`src/rtl/reg_pkg.sv`:
```
// Shared funsel encoding used by every register-based block.
package reg_pkg;

    typedef enum logic [1:0] {
        FS_CLR = 2'b00,
        FS_LD  = 2'b01,
        FS_DEC = 2'b10,
        FS_INC = 2'b11
    } funsel_t;

    localparam int unsigned FUNSEL_W = 2;

endpackage : reg_pkg

```
`src/rtl/reg_cell.sv`:
```
// One register with enable: clear/load/decrement/increment plus a registered wrap pulse.
module reg_cell
    import reg_pkg::*;
#(
    parameter int unsigned NBITS = 16
) (
    input  logic             clk,
    input  logic             rst_n,
    input  logic             en,
    input  logic [1:0]       funsel,
    input  logic [NBITS-1:0] i,
    output logic [NBITS-1:0] q,
    output logic             wrap
);

    logic [NBITS-1:0] q_nxt_c;
    logic             wrap_nxt_c;

    // Next-state mux and wrap detection; an unrecognised funsel holds the value.
    always_comb begin
        q_nxt_c    = q;
        wrap_nxt_c = 1'b0;
        case (funsel)
            FS_CLR: q_nxt_c = '0;
            FS_LD:  q_nxt_c = i;
            FS_DEC: begin
                q_nxt_c    = q - NBITS'(1);
                wrap_nxt_c = (q == '0);
            end
            FS_INC: begin
                q_nxt_c    = q + NBITS'(1);
                wrap_nxt_c = (q == '1);
            end
            default: q_nxt_c = q;
        endcase
    end

    // Storage is touched only when enabled, so a known-0 enable shields it from X controls.
    always_ff @(posedge clk or negedge rst_n) begin
        if (!rst_n) begin
            q    <= '0;
            wrap <= 1'b0;
        end else begin
            wrap <= en & wrap_nxt_c;
            if (en) begin
                q <= q_nxt_c;
            end
        end
    end

endmodule : reg_cell

```
`src/rtl/reg_file.sv`:
```
// NREG-entry register file driven by a select mask, with two combinational read ports.
module reg_file
    import reg_pkg::*;
#(
    parameter  int unsigned NBITS = 16,
    parameter  int unsigned NREG  = 8,
    localparam int unsigned SELW  = $clog2(NREG)
) (
    input  logic             clk,
    input  logic             rst_n,
    input  logic [NBITS-1:0] i,
    input  logic [1:0]       funsel,
    input  logic [NREG-1:0]  regsel,
    input  logic [SELW-1:0]  out_a_sel,
    input  logic [SELW-1:0]  out_b_sel,
    output logic [NBITS-1:0] out_a,
    output logic [NBITS-1:0] out_b,
    output logic [NREG-1:0]  wrap,
    output logic [NREG-1:0]  zero
);

    logic [NBITS-1:0] regs [NREG];

    for (genvar k = 0; k < NREG; k++) begin : g_cell
        reg_cell #(
            .NBITS (NBITS)
        ) u_cell (
            .clk    (clk),
            .rst_n  (rst_n),
            .en     (regsel[k]),
            .funsel (funsel),
            .i      (i),
            .q      (regs[k]),
            .wrap   (wrap[k])
        );

        assign zero[k] = (regs[k] == '0);
    end

    // NREG is a power of two, so every select value addresses a real register.
    assign out_a = regs[out_a_sel];
    assign out_b = regs[out_b_sel];

endmodule : reg_file

```
`config.mk`:
```
export PLATFORM = ihp-sg13g2
export DESIGN_NAME = reg_file
export DESIGN_NICKNAME = d
export VERILOG_FILES = /design/src/rtl/reg_pkg.sv /design/src/rtl/reg_cell.sv /design/src/rtl/reg_file.sv
export SDC_FILE = /design/constraint.sdc
export NUM_CORES = 1
export LEC_CHECK = 0
export ABC_AREA = 1
export BUFFER_PORTS_ARGS = -buffer_cell sg13g2_buf_2
export CAP_MARGIN = 25
export CORE_MARGIN = 24
export CORE_UTILIZATION = 58
export DETAILED_ROUTE_END_ITERATION = 12
export PLACE_DENSITY = 0.8
export SYNTH_ARGS = -nofsm -noshare
export SYNTH_HDL_FRONTEND = slang
export SYNTH_SLANG_ARGS = --single-unit
```
`constraint.sdc`:
```
create_clock -name clk -period 1.55 [get_ports clk]
set_input_delay 0.31 -clock clk [delete_from_list [all_inputs] [get_ports clk]]
set_output_delay 0.31 -clock clk [all_outputs]
set_load 0.005 [all_outputs]
```
==> summary.txt, run 1 <==
Pwr
  – P_int: 10.6 mW
  – Net switching power: 5.22 mW
  – LEAKAGE: 959 nW
  – Fraction of power consumed by combinational cells: 0.346
  – Clk network pwr share: 0.284
  – Flop pwr share: 0.370
  – Power per standard cell area: 483 mW/mm^2
  – Sw Ratio: 0.330
  – Maximum vdd drop: 23000 uV

Global routing
  – Metal2 Usage GRT: 0.352
  – All-Layer GR Usage: 0.149
  – Total gr overflow: 0
  – Metal3 Use GR: 0.241
  – Wire length of the first global-routing pass: 119000 um
  – Busiest grt layer: Metal2
  – Largest net degree at the start of global routing: 17
  – Grt Metal4 use: 0.0163
  – Initial antenna violation count: 0
  – Vias in the first global route: 17100

STA
  – Setup Skew: 9.45 ps
  – Fmax achieved: 637 MHz
  – Worst slew margin: 0.902
  – Worst setup margin: -18.6 ps
  – Least-Margin Pin Slew: 247 ps
  – Hold slack: 139 ps
  – Setup tns final: -33.8 ps
  – RSZ-0062 raised after global routing: true
  – Post-layout minimum cycle time: 1570 ps
  – # setup viols final: 4
  – Max-slew violations: 0
  – Hold Violations, Final: 0
  – Final Cycle Share: 1.01
  – Max-fanout violation count: 1

Route
  – DR WL/cell: 29.3 um
  – Vias per cell: 6.88
  – Number of routed nets with antenna violations: 0
  – DR iter-0 viols: 2326
  – DRC: 0
  – DR vias: 19500
  – Routed wire length: 83000 um
  – Pre-Repair DR Iteration Count: 7

Worst setup path
  – Delay-heaviest family, CP: buffers and inverters
  – Critical path cell sequence: buf_2 > inv_1 > buf_8 > buf_2 > a21oi_1 > a21oi_1 > a22oi_1 > buf_2
  – CP most frequent cell: buf_2
  – Slowest cell delay on critical path: 150 ps
  – CP Class: in2out
  – Critical Path AT: 1260 ps
  – CP bufs+invs: 5
  – CP max FO: 8
  – Startpoint types: primary input
  – Crit-path slowest cell: a22oi_1
  – Critical Path RT: 1240 ps
  – Worst Setup End Kind: primary output

Logic synthesis
  – Synthesized net count: 2292
  – Warnings, synthesis: 1
  – Main synth FF type: dfrbpq_1
  – Mux cell area share after synthesis: 0
  – Post-synthesis compound-gate area fraction: 0.242
  – Synth Cell Area: 0.0259 sq mm
  – Average size of a mapped cell: 11.5 sq um
  – Instance count of the mapped netlist: 2258
  – Largest family of logic cells by synthesized area: simple AND/OR/NAND/NOR gates
  – Post-synthesis simple-gate area fraction: 0.305
  – Yosys cell types: 32
  – Seq/Total Area, Yosys: 0.257
  – Xor and xnor area share after synthesis: 0.0667
  – Synthesized flop and latch total: 136

Status
  – Failing checks: max-fanout violations, negative setup slack
  – Status: finished with violations

Finish
  – Fin cells: 2833
  – # diodes: 0
  – Post-route cell area: 0.0328 sq mm
  – Share of cells above drive strength 1: 0.233
  – Layout overhead on the synthesized area: 26.5%
  – Fill cells: 1942
  – Nets: 2861

Clock tree
  – Number of hold buffers added after CTS: 0
  – Clock Latency Late Sink: 380 ps
  – Clock sinks: 136
  – H-tree depth: 5
  – Clk root buf: buf_8
  – CTS Buf Count: 49
  – Clock transition at the registers of the reported paths: 20 ps
  – CTS tree: done
  – Clock buffer depth: 3

Job
  – MaxCap Viol Count: 0

Floorplanning
  – Chip width: 259 um
  – # Taps: 0
  – Initial core utilization: 0.590
  – Io pins: 82
  – # rows: 55
  – Core area: 0.0439 sq mm
  – Die height: 259 um
  – Die Area: 0.0673 sq mm

Place
  – # placed instances: 2696
  – Post-DP HPWL: 60600 um
  – Routability Congestion: 0.571
  – DP Worst Slack: -281 ps
  – Post-DP Area: 0.0295 sq mm
  – Port Buffers: 81

Hold path
  – Hold Path Class: in2reg
through the flow:
| stage | total power [mW] | utilization |
|---|---|---|
| global placement | 10.3 | 0.673 |
| finish | 15.8 | 0.746 |
| detailed placement | 10.5 | 0.673 |
| global route | 16.4 | 0.746 |
| CTS | 15.1 | 0.717 |
| floorplan | 8.66 | - |
worst reg2reg max path: cells and delay by family, from the launching register on:
kind            cells  stage delay (ps)
compound gates      5              450
buf+inv             3              350
simple gates        4              350
flops               1              230
power by group through the flow:
| stage | clock network [mW] | registers (mW) | logic (mW) |
|---|---|---|---|
| 4_1_cts | 4.44 | 5.71 | 4.94 |
| 5_1_grt | 4.64 | 5.89 | 5.86 |
| 6_report | 4.49 | 5.85 | 5.47 |
| 3_3_place_gp | 0 | 5.66 | 4.66 |
| 3_5_place_dp | 0 | 5.68 | 4.83 |
| 2_1_floorplan | 0 | 5.45 | 3.21 |
layout make-up:
class | count | area [sq um] | area share
repair buffers | 730 | 6430 | 0.196
clock buffers | 49 | 1500 | 0.0459
inverters | 213 | 1580 | 0.0482
multi-input cells | 1697 | 16400 | 0.501
clock inverters | 8 | 43.5 | 0.00133
flip-flops and latches | 136 | 6780 | 0.207
state kept, by name, summed over array words and instances, names as in the netlist:
register / cells
g_cell.u_cell.q: 128
g_cell.u_cell.wrap: 8
layout by cell type, fill, tap and decap left out, types with 11 or more instances in the layout:
cell type  instances
inv_1             98
buf_4             23
nand2b_2          11
nand4_1           33
nand3_1          115
dfrbpq_2          67
xnor2_1          117
a22oi_1          160
dfrbpq_1          69
nor3_2            30
nand3b_1          15
buf_16            17
nand2b_1          26
nor2_1           227
buf_2            135
a21oi_2           35
inv_2             69
buf_8             75
nand2_1          252
nand2_2          111
nor2_2            19
buf_1            529
nor3_1            29
a21oi_1          260
inv_4             54
nor4_1            11
nor2b_1           24
o21ai_1          196
synthesized netlist by cell type, types with 2 or more instances:
library cell | instances | area [sq um]
inv_2 | 6 | 43.5
nand2_2 | 79 | 860
nor2_2 | 5 | 54.4
nor3_2 | 14 | 229
nand3b_1 | 15 | 191
buf_4 | 3 | 43.5
o21ai_1 | 196 | 1780
xnor2_1 | 117 | 1700
nor2b_1 | 32 | 290
and2_1 | 6 | 54.4
nand2b_1 | 26 | 236
nor3_1 | 45 | 408
a22oi_1 | 160 | 1740
a21oi_1 | 287 | 2600
a21oi_2 | 8 | 116
buf_1 | 182 | 1320
nand4_1 | 33 | 359
xor2_1 | 2 | 29.0
dfrbpq_1 | 136 | 6660
nand2_1 | 284 | 2060
inv_1 | 206 | 1120
nand2b_2 | 11 | 160
nor4_1 | 17 | 185
buf_2 | 6 | 54.4
buf_16 | 12 | 544
buf_8 | 9 | 212
or2_1 | 2 | 18.1
nor2_1 | 241 | 1750
nand3_1 | 115 | 1040
path summary, 6_finish.rpt:
| kind | from | endpoint | slack, ps | cells after the start |
|---|---|---|---|---|
| min | regsel[3] | g_cell[3].u_cell.q[12] | 140 | 3 |
| min reg2reg | g_cell[6].u_cell.q[15] | g_cell[6].u_cell.q[15] | 330 | 2 |
| max in group asynchronous | rst_n | g_cell[6].u_cell.q[0] | 770 | 3 |
| max reg2reg | g_cell[5].u_cell.q[1] | g_cell[5].u_cell.q[8] | 40 | 12 |
| min in group asynchronous | rst_n | g_cell[4].u_cell.q[14] | 280 | 1 |
| max | out_a_sel[2] | out_a[5] | -20 | 8 |
routing by layer:
| metal | wire length, um | part of all wire |
|---|---|---|
| Metal2 | 34400 | 0.41 |
| Metal3 | 35700 | 0.43 |
| Metal4 | 12100 | 0.15 |
| Metal5 | 725 | 0.0087 |
cells by family (layout without fill, tap and decap cells):
logic type | after synthesis | after routing
simple gates | 925 | 925
compound gates | 653 | 653
buf+inv | 425 | 1000
flops | 136 | 136
xor+xnor | 119 | 119
timing repair:
item | 4_1_cts | 5_1_grt
resized for setup | 112 | 228
setup endpoints to repair | 32 | 58
pin swaps | 24 | 85
gates cloned | 0 | 0
setup buffers | 19 | 76
(Power assumes the default switching activity.)
==> run 2: changes to the inputs <==
--- a/config.mk
+++ b/config.mk
@@ -9,9 +9,9 @@
 export BUFFER_PORTS_ARGS = -buffer_cell sg13g2_buf_2
 export CAP_MARGIN = 25
 export CORE_MARGIN = 24
-export CORE_UTILIZATION = 58
+export CORE_UTILIZATION = 57
 export DETAILED_ROUTE_END_ITERATION = 12
-export PLACE_DENSITY = 0.8
+export PLACE_DENSITY = 0.79
 export SYNTH_ARGS = -nofsm -noshare
 export SYNTH_HDL_FRONTEND = slang
 export SYNTH_SLANG_ARGS = --single-unit
==> constraint.sdc (replaced) <==
create_clock -name clk -period 1.55 [get_ports clk]
set_input_delay 0.31 -clock clk [delete_from_list [all_inputs] [get_ports clk]]
set_output_delay 0.31 -clock clk [all_outputs]
set_load 0.05 [all_outputs]
==> run 2 against run 1 <==
  * The run still ends with max-fanout violations, negative setup slack unresolved
  * Largest power group is now combinational logic
  * Hold slack lost 3.4 ps
  * Die area grew 1.4%
  * Highest routed layer unchanged
  * Clock power grew 3%
==> summary.txt, run 2 (same netlist as run 1, synthesis figures left out) <==
Clock tree
  – H-tree depth: 5 (unchanged)
  – Number of hold buffers added after CTS: 0 (unchanged)
  – Clock transition at the registers of the reported paths: 30 ps (about the same)
  – CTS Buf Count: 49 (unchanged)
  – Clock Latency Late Sink: 380 ps (about the same)
  – CTS tree: done
  – Clock sinks: 136 (unchanged)
  – Clk root buf: buf_8
  – Clock buffer depth: 3 (unchanged)

Floorplanning
  – Chip width: 261 um (+0.71%)
  – Die height: 261 um (+0.71%)
  – Io pins: 82 (unchanged)
  – Initial core utilization: 0.585 (-0.00532)
  – Die Area: 0.0682 sq mm (+1.4%)
  – # rows: 55 (unchanged)
  – # Taps: 0 (unchanged)
  – Core area: 0.0443 sq mm (+0.91%)

Place
  – Post-DP Area: 0.0295 sq mm (-0.26%)
  – Routability Congestion: 0.618 (+8.2%)
  – DP Worst Slack: -308 ps (-26.9 ps)
  – Port Buffers: 81 (unchanged)
  – Post-DP HPWL: 60800 um (+0.35%)
  – # placed instances: 2679 (-0.63%)

Worst setup path
  – R2r endpoint: g_cell[1].u_cell.wrap
  – Worst reg2reg path startpoint: g_cell[1].u_cell.q[2]
  – CP max FO: 2 (-6)
  – Worst reg2reg setup slack: -50 ps (-90 ps)
  – Critical Path AT: 1450 ps (+190 ps)
  – Worst Setup End Kind: primary output
  – Critical Path RT: 1240 ps (about the same)
  – Worst R2R Path Depth: 15 (+3)
  – CP Class: reg2out
  – Startpoint types: flop

Global routing
  – Wire length of the first global-routing pass: 123000 um (+3.4%)
  – All-Layer GR Usage: 0.154 (+0.00470)
  – Initial antenna violation count: 0 (unchanged)
  – Total gr overflow: 0 (unchanged)
  – Vias in the first global route: 17300 (+1.6%)
  – Largest net degree at the start of global routing: 17 (unchanged)

Finish
  – Biggest regs: g_cell.u_cell.q: 128 flops, g_cell.u_cell.wrap: 8 flops
  – Layout overhead on the synthesized area: 33.1%
  – Fin cells: 2913 (+2.8%)
  – Commonest non-fill, non-tap cell in the layout: buf_1
  – Post-route cell area: 0.0345 sq mm (+5.2%)
  – Max reg flops: 128 (unchanged)
  – Post-layout util: 0.778 (+0.0319)
  – Top reg by flops: g_cell.u_cell.q
  – Share of cells above drive strength 1: 0.258 (+0.0245)
  – Nets: 2941 (+2.8%)
  – Fill cells: 1765 (-9.1%)
  – Most frequent cells in the layout: buf_1 (592), a21oi_1 (251), nand2_1 (236), nor2_1 (218), o21ai_1 (196)
  – # diodes: 0 (unchanged)

STA
  – Max-fanout violation count: 1 (unchanged)
  – Final Cycle Share: 1.13 (+0.120)
  – Max-slew violations: 0 (unchanged)
  – Post-layout minimum cycle time: 1760 ps (+187 ps)
  – RSZ-0062 raised after global routing: true
  – Setup Skew: 9.14 ps (-0.308 ps)
  – Worst slew margin: 0.876 (-0.0255)
  – Hold Violations, Final: 0 (unchanged)
  – Least-Margin Pin Slew: 311 ps (+63.9 ps)
  – Hold slack: 136 ps (-3.40 ps)
  – Worst setup margin: -205 ps (-187 ps)
  – Fmax achieved: 570 MHz (-11%)
  – # setup viols final: 27 (+23)

Route
  – Metal4 wire len: 19000 um (+56%)
  – Pre-Repair DR Iteration Count: 6 (-1)
  – Number of routed nets with antenna violations: 0 (unchanged)
  – DR vias: 21100 (+8.4%)
  – Routed wire length: 92900 um (+12%)
  – DRT Metal2 WL: 36500 um (+6.0%)
  – Vias per cell: 7.25 (+5.4%)
  – Metal3 WL post-DR: 36200 um (+1.4%)
  – DR WL/cell: 31.9 um (+8.8%)
  – DR iter-0 viols: 3105 (+33%)
  – DRC: 0 (unchanged)

Pwr
  – Fraction of power consumed by combinational cells: 0.378 (+0.032)
  – P_int: 11.0 mW (+3.7%)
  – Maximum vdd drop: 15900 uV (-31%)
  – Power per standard cell area: 490 mW/mm^2 (+1.5%)
  – Flop pwr share: 0.348 (-0.022)
  – Sw Ratio: 0.350 (+0.0195)
  – Clk network pwr share: 0.274 (-0.010)
  – LEAKAGE: 936 nW (-2.4%)
  – Net switching power: 5.91 mW (+13%)

Hold path
  – Depth of the worst hold-timing path: 3 (unchanged)
  – Min-delay src: regsel[3]
  – Hold Path Class: in2reg
  – Hold Path End: g_cell[3].u_cell.q[12]

Status
  – Failing checks: max-fanout violations, negative setup slack
  – Status: finished with violations

Job
  – MaxCap Viol Count: 0 (unchanged)
## run 2: cell count changes in the layout (fill, tap and decap cells not counted), sizes merged
cell	previous run	this run
buf	779	859
## run 2: stage by stage
step	power [mW]	setup TNS [ps]
after floorplan	8.87	-1760
after global placement	10.5	-13790
after detailed placement	10.7	-18660
after CTS	15.7	-642
after global routing	17.4	-3810
final	16.9	-1110
## run 2: worst max-delay path, stage by stage, from the launching register on
cell      delay [ps]
dfrbpq_2         190
inv_2             40
nand2_2           80
nor3_2           110
buf_1            100
nand3_1          160
nor4_2           140
buf_2            140
buf_8            100
## run 2: worst max-delay path by stage
stage | cells after the start | startpoint | slack, ps | endpoint
after global routing | 8 | g_cell[3].u_cell.q[6] | -260 | zero[3]
after detailed placement | 16 | funsel[1] | -310 | g_cell[1].u_cell.q[14]
final | 8 | g_cell[3].u_cell.q[6] | -210 | zero[3]
after floorplan | 16 | funsel[1] | -100 | g_cell[6].u_cell.q[12]
after global placement | 15 | funsel[1] | -250 | g_cell[2].u_cell.q[12]
after CTS | 7 | g_cell[3].u_cell.q[6] | -80 | zero[3]
## run 2: layout make-up
type                    count  area [sq um]  area share
multi-input cells        1697         16600       0.481
repair buffers            810          7880       0.228
clock inverters             8          43.5     0.00126
inverters                 213          1640      0.0476
clock buffers              49          1500      0.0436
flip-flops and latches    136          6830       0.198
## run 2: power groups by stage
stage               logic (mW)  registers (mW)  clock network [mW]
floorplan                 3.42            5.45                   0
global placement          4.82            5.68                   0
detailed placement        4.99            5.70                   0
CTS                       5.40            5.78                4.50
global route              6.75            5.90                4.75
finish                    6.38            5.88                4.62
## run 2: timing repair
action	in CTS	in global routing
resized for setup	299	243
setup endpoints to repair	40	67
endpoints found under the hold margin	0	0
pin swaps	51	112
setup buffers	48	144
## run 2: per-layer routing
metal	vias up	track usage	part of all wire
Metal5	-	0.000554	0.013
Metal4	215	0.0357	0.20
Metal3	2524	0.229	0.39
Metal2	9381	0.370	0.39
Metal1	8988	-	-
